--- src/rtl/rle_pkg.sv ---
// Shared types and widths for the run-length encoder and its pair FIFO.
package rle_pkg;

   localparam int unsigned DATA_W = 8;
   localparam int unsigned CNT_W  = 4;
   localparam logic [CNT_W-1:0] RMAX = '1;

   typedef enum logic {IDLE, RUN} rle_state_t;

   typedef struct packed {
      logic [DATA_W-1:0] chr;
      logic [CNT_W-1:0]  cnt;
   } rle_pair_t;

endpackage

--- src/rtl/rle_pair_fifo.sv ---
// Synchronous FIFO of (char, count) pairs with registered read data and a
// one-cycle valid pulse per pop.
module rle_pair_fifo
   import rle_pkg::*;
#(
   parameter int unsigned DEPTH = 8
) (
   input  logic      clk,
   input  logic      rst_n,
   input  logic      push_i,
   input  rle_pair_t wdata_i,
   input  logic      pop_i,
   output rle_pair_t rdata_o,
   output logic      rvalid_o,
   output logic      full_o,
   output logic      empty_o
);

   localparam int unsigned AW = $clog2(DEPTH);

   rle_pair_t   mem_q [DEPTH];
   logic [AW:0] wptr_q, wptr_d;
   logic [AW:0] rptr_q, rptr_d;
   rle_pair_t   rdata_q;
   logic        rvalid_q;
   logic        full_q, full_d;
   logic        empty_q, empty_d;
   logic        do_push, do_pop;

   assign do_push = push_i && !full_q;
   assign do_pop  = pop_i && !empty_q;

   // Flags are computed from the next pointers so they track the pointer registers exactly.
   always_comb begin
      wptr_d  = wptr_q + (AW+1)'(do_push);
      rptr_d  = rptr_q + (AW+1)'(do_pop);
      full_d  = (wptr_d ^ rptr_d) == {1'b1, {AW{1'b0}}};
      empty_d = (wptr_d == rptr_d);
   end

   always_ff @(posedge clk) begin
      if (!rst_n) begin
         wptr_q   <= '0;
         rptr_q   <= '0;
         rdata_q  <= '0;
         rvalid_q <= 1'b0;
         full_q   <= 1'b0;
         empty_q  <= 1'b1;
      end else begin
         wptr_q   <= wptr_d;
         rptr_q   <= rptr_d;
         full_q   <= full_d;
         empty_q  <= empty_d;
         rvalid_q <= do_pop;
         if (do_pop) begin
            rdata_q <= mem_q[rptr_q[AW-1:0]];
         end
      end
   end

   always_ff @(posedge clk) begin
      if (do_push) begin
         mem_q[wptr_q[AW-1:0]] <= wdata_i;
      end
   end

   assign rdata_o  = rdata_q;
   assign rvalid_o = rvalid_q;
   assign full_o   = full_q;
   assign empty_o  = empty_q;

endmodule

--- src/rtl/rle_encode_fifo.sv ---
// Run-length encoder: closes runs of equal bytes into (char, count) pairs and
// buffers them in a pair FIFO. Optional RLE_STATS_EN adds byte/pair counters.
module rle_encode_fifo
   import rle_pkg::*;
#(
   parameter int unsigned DEPTH = 8
) (
   input  logic              CLK,
   input  logic              RST,
   input  logic              wr_en,
   input  logic [DATA_W-1:0] data_din,
   input  logic              flush,
   input  logic              rd_en,
   output logic [DATA_W-1:0] data_o,
   output logic [CNT_W-1:0]  cnt_o,
   output logic              ready,
   output logic              full,
   output logic              empty
`ifdef RLE_STATS_EN
   ,
   output logic [15:0]       byte_cnt,
   output logic [15:0]       pair_cnt
`endif
);

   rle_state_t        state_q, state_d;
   logic [DATA_W-1:0] chr_q, chr_d;
   logic [CNT_W-1:0]  cnt_q, cnt_d;
   logic              accept_c;
   logic              push_c;
   rle_pair_t         pair_c;
   rle_pair_t         rdata;

   assign accept_c = wr_en && !full;

   always_ff @(posedge CLK) begin
      if (!RST) begin
         state_q <= IDLE;
         chr_q   <= '0;
         cnt_q   <= '0;
      end else begin
         state_q <= state_d;
         chr_q   <= chr_d;
         cnt_q   <= cnt_d;
      end
   end

   // Run FSM: a full run or a symbol change closes the open run; runs split at RMAX.
   always_comb begin
      state_d = state_q;
      chr_d   = chr_q;
      cnt_d   = cnt_q;
      push_c  = 1'b0;
      pair_c  = '{chr: chr_q, cnt: cnt_q};
      case (state_q)
         IDLE: begin
            if (accept_c) begin
               state_d = RUN;
               chr_d   = data_din;
               cnt_d   = CNT_W'(1);
            end
         end
         RUN: begin
            if (accept_c) begin
               if ((data_din != chr_q) || (cnt_q == RMAX)) begin
                  push_c = 1'b1;
                  chr_d  = data_din;
                  cnt_d  = CNT_W'(1);
               end else begin
                  cnt_d = cnt_q + CNT_W'(1);
               end
            end else if (flush && !wr_en && !full) begin
               push_c  = 1'b1;
               state_d = IDLE;
               cnt_d   = '0;
            end
         end
         default: state_d = IDLE;
      endcase
   end

   rle_pair_fifo #(
      .DEPTH (DEPTH)
   ) u_fifo (
      .clk      (CLK),
      .rst_n    (RST),
      .push_i   (push_c),
      .wdata_i  (pair_c),
      .pop_i    (rd_en),
      .rdata_o  (rdata),
      .rvalid_o (ready),
      .full_o   (full),
      .empty_o  (empty)
   );

   assign data_o = rdata.chr;
   assign cnt_o  = rdata.cnt;

`ifdef RLE_STATS_EN
   logic [15:0] byte_cnt_q;
   logic [15:0] pair_cnt_q;

   always_ff @(posedge CLK) begin
      if (!RST) begin
         byte_cnt_q <= '0;
         pair_cnt_q <= '0;
      end else begin
         byte_cnt_q <= byte_cnt_q + 16'(accept_c);
         pair_cnt_q <= pair_cnt_q + 16'(push_c);
      end
   end

   assign byte_cnt = byte_cnt_q;
   assign pair_cnt = pair_cnt_q;
`endif

endmodule

--- config.mk ---
export PLATFORM = asap7
export DESIGN_NAME = rle_encode_fifo
export DESIGN_NICKNAME = d
export VERILOG_FILES = /design/src/rtl/rle_pkg.sv /design/src/rtl/rle_pair_fifo.sv /design/src/rtl/rle_encode_fifo.sv
export SDC_FILE = /design/constraint.sdc
export NUM_CORES = 1
export LEC_CHECK = 0
export BUFFER_PORTS_ARGS = -buffer_cell BUFx3_ASAP7_75t_R
export CORE_MARGIN = 1
export CORE_UTILIZATION = 52
export CORNER = WC
export DETAILED_ROUTE_END_ITERATION = 10
export PLACE_DENSITY = 0.75
export SETUP_SLACK_MARGIN = 2.0
export SLEW_MARGIN = 30
export SYNTH_ARGS = -nofsm -noshare
export SYNTH_HDL_FRONTEND = slang
export SYNTH_SLANG_ARGS = --single-unit
--- constraint.sdc ---
# times in ps, capacitances in fF
create_clock -name CLK -period 830 [get_ports CLK]
set_input_delay 166 -clock CLK [delete_from_list [all_inputs] [get_ports CLK]]
set_output_delay 166 -clock CLK [all_outputs]
set_load 10 [all_outputs]
==> flow_summary.ini, run 1 <==
[run_status]
run_status = finished clean

[clock_tree]
cts_root_buf = BUFx4
cts_hold_buffers = 0
cts.sinks = 132
clkLatencyLatePin_ps = 124
cts_setup_buffers = 0
post_cts.resized_instances = 0
cts_tree = done
clk_pin_slew_worst_paths_ps = 22
clk_path_buf_depth = 2
cts_buffers = 17
htreeDepth = 4

[setup_path]
crit_type = flop to flop
worstPathArrival_ps = 686
critPathRequiredTime_ps = 930
max_stage_delay_ps = 105
crit_chain = XOR2x2 > AND4x2 > AO31x2 > BUFx2 > OR3x1 > BUFx2 > OA21x2
cpMostUsedCell = BUFx2
worstSetupEndpointType = flop
cp_slowest_cell = DFFHQNx1
r2r_slack_ps = 244
worstPathMaxFanout = 24
worst_setup_path_start_kind = flop

[route]
firstDrtPassIters = 4
drc = 0
wl_um = 1625
drt_iter0_drc = 126
vias = 5889
avgRoutedWirePerCell_um = 1.948
viasPerCell = 7.061
ant_nets = 0

[sta]
slew_headroom_pct = 30.98
worstMarginPinSlew_ps = 220.9
drv_slew = 0
hold_slack_ps = 68.41
finalHoldViolations = 0
fin_skew_ps = 8.111
period_share_pct = 70.64
finalSetupViolCount = 0
fin_setup_tns_ps = 0
rsz0062_at_grt = false
period_needed_ps = 586.3
timing.fmax_mhz = 1706

[finish]
final_common_cell = NAND2x1
final_cell_mix = NAND2x1 (147), DFFHQNx1 (131), OA21x2 (104)
antenna_cells = 0
fill_cells = 887
drive_above_1_share_pct = 38.99
area_growth_pct = 5.493
fin_nets = 736

[power_and_ir_drop]
p_clk_share_pct = 33.4
p_sw_share_pct = 26.64
power_density_nw_per_um2 = 4653
p_int_uw = 337.2
vdd_ir_drop_max_uv = 1597
combPwrFrac_pct = 23.3
cellLeakagePower_uw = 1.221
p_seq_share_pct = 43.3
switching_power_uw = 122.9
total_power_uw = 461.2

[global_route]
grt_max_degree = 49
grt_pass1_wl_um = 2616
grt_pass1_vias = 5455
overflow = 0
grt_usage_pct = 8.468

[yosys]
yosys_warnings = 1
synth_area_um2 = 93.97
synth_sequential_area_ratio_pct = 40.96
synth.distinct_cells = 28
syn_nets = 750
synthArstFlopShare_pct = 0
syn_inst = 737
synth_area_per_cell_um2 = 0.1275
synth_ff_type = DFFHQNx1
ys_ff_latch = 132

[floorplanning]
start_util_pct = 53.04
ioPinCount = 28
die-area_um2 = 238.5
fp.dieH_um = 15.44
rows = 49
die_w_um = 15.44
core_um2 = 177.2

[place]
port_buffers = 27
place_congestion = 0.5644
hpwl_um = 1116

[min_path]
hold_path.class = input port to flop

[flow_run]
maxCapViolations = 0
## cell type report
cell class / instances / area, um2 / area share [%]
well taps: 98 / 2.858 / 2.883
clock inverters: 10 / 0.7873 / 0.7942
repair buffers: 39 / 3.601 / 3.633
clock buffers: 22 / 4.534 / 4.574
multi-input cells: 451 / 45.23 / 45.62
inverters: 82 / 3.601 / 3.633
flip-flops and latches: 132 / 38.52 / 38.86
## state kept, by name, summed over array words and instances (netlist names)
name,flops
u_fifo.mem_q,96
u_fifo.empty_o,1
u_fifo.rdata_o,12
cnt_q,4
u_fifo.full_o,1
state_q,1
u_fifo.rvalid_o,1
chr_q,8
u_fifo.wptr_q,4
u_fifo.rptr_q,4
## kinds of logic (layout without fill, tap and decap cells)
family / Yosys count / count (layout) / synth area share (%)
buffers and inverters: 154 / 153 / 10.91
and+or+nand+nor: 233 / 233 / 22.08
DFF: 132 / 132 / 40.96
AOI/OAI and AO/OA: 200 / 200 / 22.96
xor gates and xnor gates: 18 / 18 / 3.088
## metal layers
| metal | GRT usage [%] | up-vias | wire length [um] |
|---|---|---|---|
| M7 | 0 | - | 0 |
| M6 | 0 | 0 | 0 |
| M4 | 1.907 | 37 | 115 |
| M1 | - | 2382 | - |
| M3 | 17.63 | 255 | 832 |
| M2 | 18.88 | 3215 | 638 |
| M5 | 2.609 | 0 | 38 |
## per-stage QoR
| stage | instances | area, um2 | utilization [%] | worst slack [ps] |
|---|---|---|---|---|
| 2_1_floorplan | 737 | 93.97 | - | 317.5 |
| 6_report | 834 | 99.13 | 55.95 | 243.7 |
| 3_5_place_dp | 800 | 93.34 | 52.68 | 176.7 |
| 4_1_cts | 832 | 98.66 | 55.69 | 251.6 |
| 3_3_place_gp | 800 | 93.33 | 52.67 | 184.3 |
| 5_1_grt | 834 | 99.13 | 55.95 | 233.4 |
## cell usage after synthesis, types with 6 or more instances
cell,number,area (um2)
DFFHQNx1,132,38.49
XNOR2x2,8,1.283
BUFx3,11,0.9623
NOR2x1,6,0.5249
OA211x2,69,8.048
AO21x1,17,1.487
OA21x2,104,10.61
AND2x2,15,1.312
XOR2x2,9,1.443
NAND2x1,147,12.86
BUFx6f,7,1.021
BUFx2,47,3.426
OR3x1,43,3.762
INVx1,82,3.587
AND3x1,9,0.7873
## power groups by stage
| stage | logic, uW | registers (uW) | clock network [uW] |
|---|---|---|---|
| floorplan | 99.2 | 202 | 0 |
| global placement | 102 | 206 | 0 |
| detailed placement | 103 | 206 | 0 |
| CTS | 104 | 202 | 155 |
| global route | 112 | 201 | 160 |
| finish | 107 | 200 | 154 |
## path summary, 6_finish.rpt
path	startpoint	endpoint	cells past startpoint
max	chr_q[5]	u_fifo.mem_q[3][9]	7
min	rd_en	u_fifo.rvalid_o	2
max reg2reg	chr_q[5]	u_fifo.mem_q[3][9]	7
min reg2reg	u_fifo.empty_o	u_fifo.rvalid_o	1
## worst max-delay path: cells and delay by family (launching register included)
family	cells	cell delay (ps)
XOR/XNOR	1	64
flip-flops	1	105
AO/OA/AOI/OAI	2	115
buffers and inverters	2	165
AND/OR/NAND/NOR	2	105
Power figures use the tool's default switching activity.
==> run 2: changes to the inputs <==
--- a/config.mk
+++ b/config.mk
@@ -10,7 +10,7 @@
 export CORE_UTILIZATION = 52
 export CORNER = WC
 export DETAILED_ROUTE_END_ITERATION = 10
-export PLACE_DENSITY = 0.75
+export PLACE_DENSITY = 0.78
 export SETUP_SLACK_MARGIN = 2.0
 export SLEW_MARGIN = 30
 export SYNTH_ARGS = -nofsm -noshare
==> constraint.sdc (replaced) <==
# times in ps, capacitances in fF
create_clock -name CLK -period 497 [get_ports CLK]
set_input_delay 99.4 -clock CLK [delete_from_list [all_inputs] [get_ports CLK]]
set_output_delay 99.4 -clock CLK [all_outputs]
set_load 10 [all_outputs]
==> flow_summary.ini, run 2 (synthesized netlist as in run 1, its figures left out) <==
[floorplanning]
die-area_um2 = 238.5
rows = 49
die_w_um = 15.44
start_util_pct = 53.04
fp.dieH_um = 15.44
core_um2 = 177.2
ioPinCount = 28

[clock_tree]
cts_setup_buffers = 0
post_cts.resized_instances = 0
cts.sinks = 132
clk_path_buf_depth = 2
cts_buffers = 17
cts_hold_buffers = 0
cts_root_buf = BUFx4
clk_pin_slew_worst_paths_ps = 21
htreeDepth = 4
clkLatencyLatePin_ps = 123
cts_tree = done

[setup_path]
crit_type = flop to flop
worst_r2r_endpoint = u_fifo.mem_q[3][6]
path_buf_inv = 1
worstSetupEndpointType = flop
max_stage_delay_ps = 92
worstPathArrival_ps = 560
cp_top_family = simple AND/OR/NAND/NOR gates
worstPathMaxFanout = 24
crit_chain = OR4x1 > AND4x2 > AO31x2 > OR3x1 > BUFx5 > NAND2x1 > OA21x2
r2r_start = cnt_q[2]
cp_slowest_cell = DFFHQNx1
r2r_slack_ps = 37
worst_setup_path_start_kind = flop
critPathRequiredTime_ps = 597
reg2regPathDepth = 7

[power_and_ir_drop]
vdd_ir_drop_max_uv = 2187
cellLeakagePower_uw = 1.270
power_density_nw_per_um2 = 7738

[place]
place_congestion = 0.5759
placed_area_um2 = 95.44
hpwl_um = 1124
port_buffers = 27
dp_slack_ps = 14.74

[flow_run]
maxCapViolations = 0

[finish]
final_util_pct = 57.11
seqCellArea_um2 = 38.52
largest_register_ffs = 96
area_growth_pct = 7.680
final_common_cell = NAND2x1
postLayoutCellArea_um2 = 101.2
multi_input_area_um2 = 45.23
antenna_cells = 0
fill_cells = 829
drive_above_1_share_pct = 40.48
final_cell_mix = NAND2x1 (147), DFFHQNx1 (131), OA21x2 (104)
fin_nets = 756

[sta]
period_needed_ps = 460.1
worstMarginPinSlew_ps = 167.4
rsz0062_at_grt = false
period_share_pct = 92.57
drv_slew = 0
fin_skew_ps = 7.955
finalHoldViolations = 0
slew_headroom_pct = 47.70
timing.final.ws_setup_ps = 36.94
finalSetupViolCount = 0
fin_setup_tns_ps = 0
timing.fmax_mhz = 2174

[global_route]
grt_pass1_vias = 5534
grt_max_degree = 42
grt_pass1_wl_um = 2663
overflow = 0
grt_usage_pct = 8.548

[route]
firstDrtPassIters = 4
drc = 0
wl_um = 1631
drt_iter0_drc = 169
vias = 6023
avgRoutedWirePerCell_um = 1.910
viasPerCell = 7.053
ant_nets = 0

[min_path]
min_to = state_q
hold_path.class = input port to flop
whs_path_depth = 3
holdCritStartpoint = flush

[run_status]
run_status = finished clean
run 2: cell types whose count changed in the layout (fill, tap and decap cells not counted), moves of 2 or more:
cell    before  now
BUFx10      20   18
INVx3        8    4
INVx5        2    0
BUFx2        9   25
BUFx6f       0    8
BUFx4f       1    5
run 2: final cells by class:
cell class | count | share of cell area (%)
multi-input cells | 451 | 44.70
flip-flops and latches | 132 | 38.07
clock buffers | 28 | 5.317
repair buffers | 59 | 5.259
inverters | 82 | 3.545
well taps | 98 | 2.824
clock inverters | 4 | 0.2882
run 2: worst max path at each step:
stage / from / endpoint / slack (ps) / cells after the start
final: cnt_q[2] / u_fifo.mem_q[3][6] / 37 / 7
after global routing: chr_q[5] / u_fifo.mem_q[7][11] / 27 / 7
after CTS: cnt_q[2] / u_fifo.mem_q[3][6] / 46 / 7
after detailed placement: data_din[5] / u_fifo.mem_q[7][5] / 15 / 8
after global placement: data_din[2] / u_fifo.mem_q[7][7] / 23 / 8
after floorplan: u_fifo.full_o / u_fifo.mem_q[3][2] / 4 / 8
run 2: per-stage QoR:
stage	cells	hold slack (ps)	total power, uW
finish	854	26.21	783.0
global route	854	19.60	803.8
CTS	853	0.9136	784.6
detailed placement	821	97.50	518.1
global placement	821	95.53	515.0
floorplan	737	94.34	501.9
run 2: report_power, final:
group	internal (uW)	total (uW)	leakage [uW]	switching (uW)
clock	175	271	0.113	95.7
combinational	99.8	179	0.768	79.0
sequential	308	333	0.389	24.7
run 2: metal layers:
layer / routed length, um / part of all wire, % / global-route usage, %
M2: 635 / 39 / 19.50
M7: 0 / 0 / 0
M5: 35 / 2.1 / 2.711
M6: 0 / 0 / 0
M4: 117 / 7.2 / 1.842
M3: 842 / 52 / 17.44
run 2: worst min-delay path: stages:
cell	delay, ps
BUFx3	21
AOI21x1	12
OA21x2	35
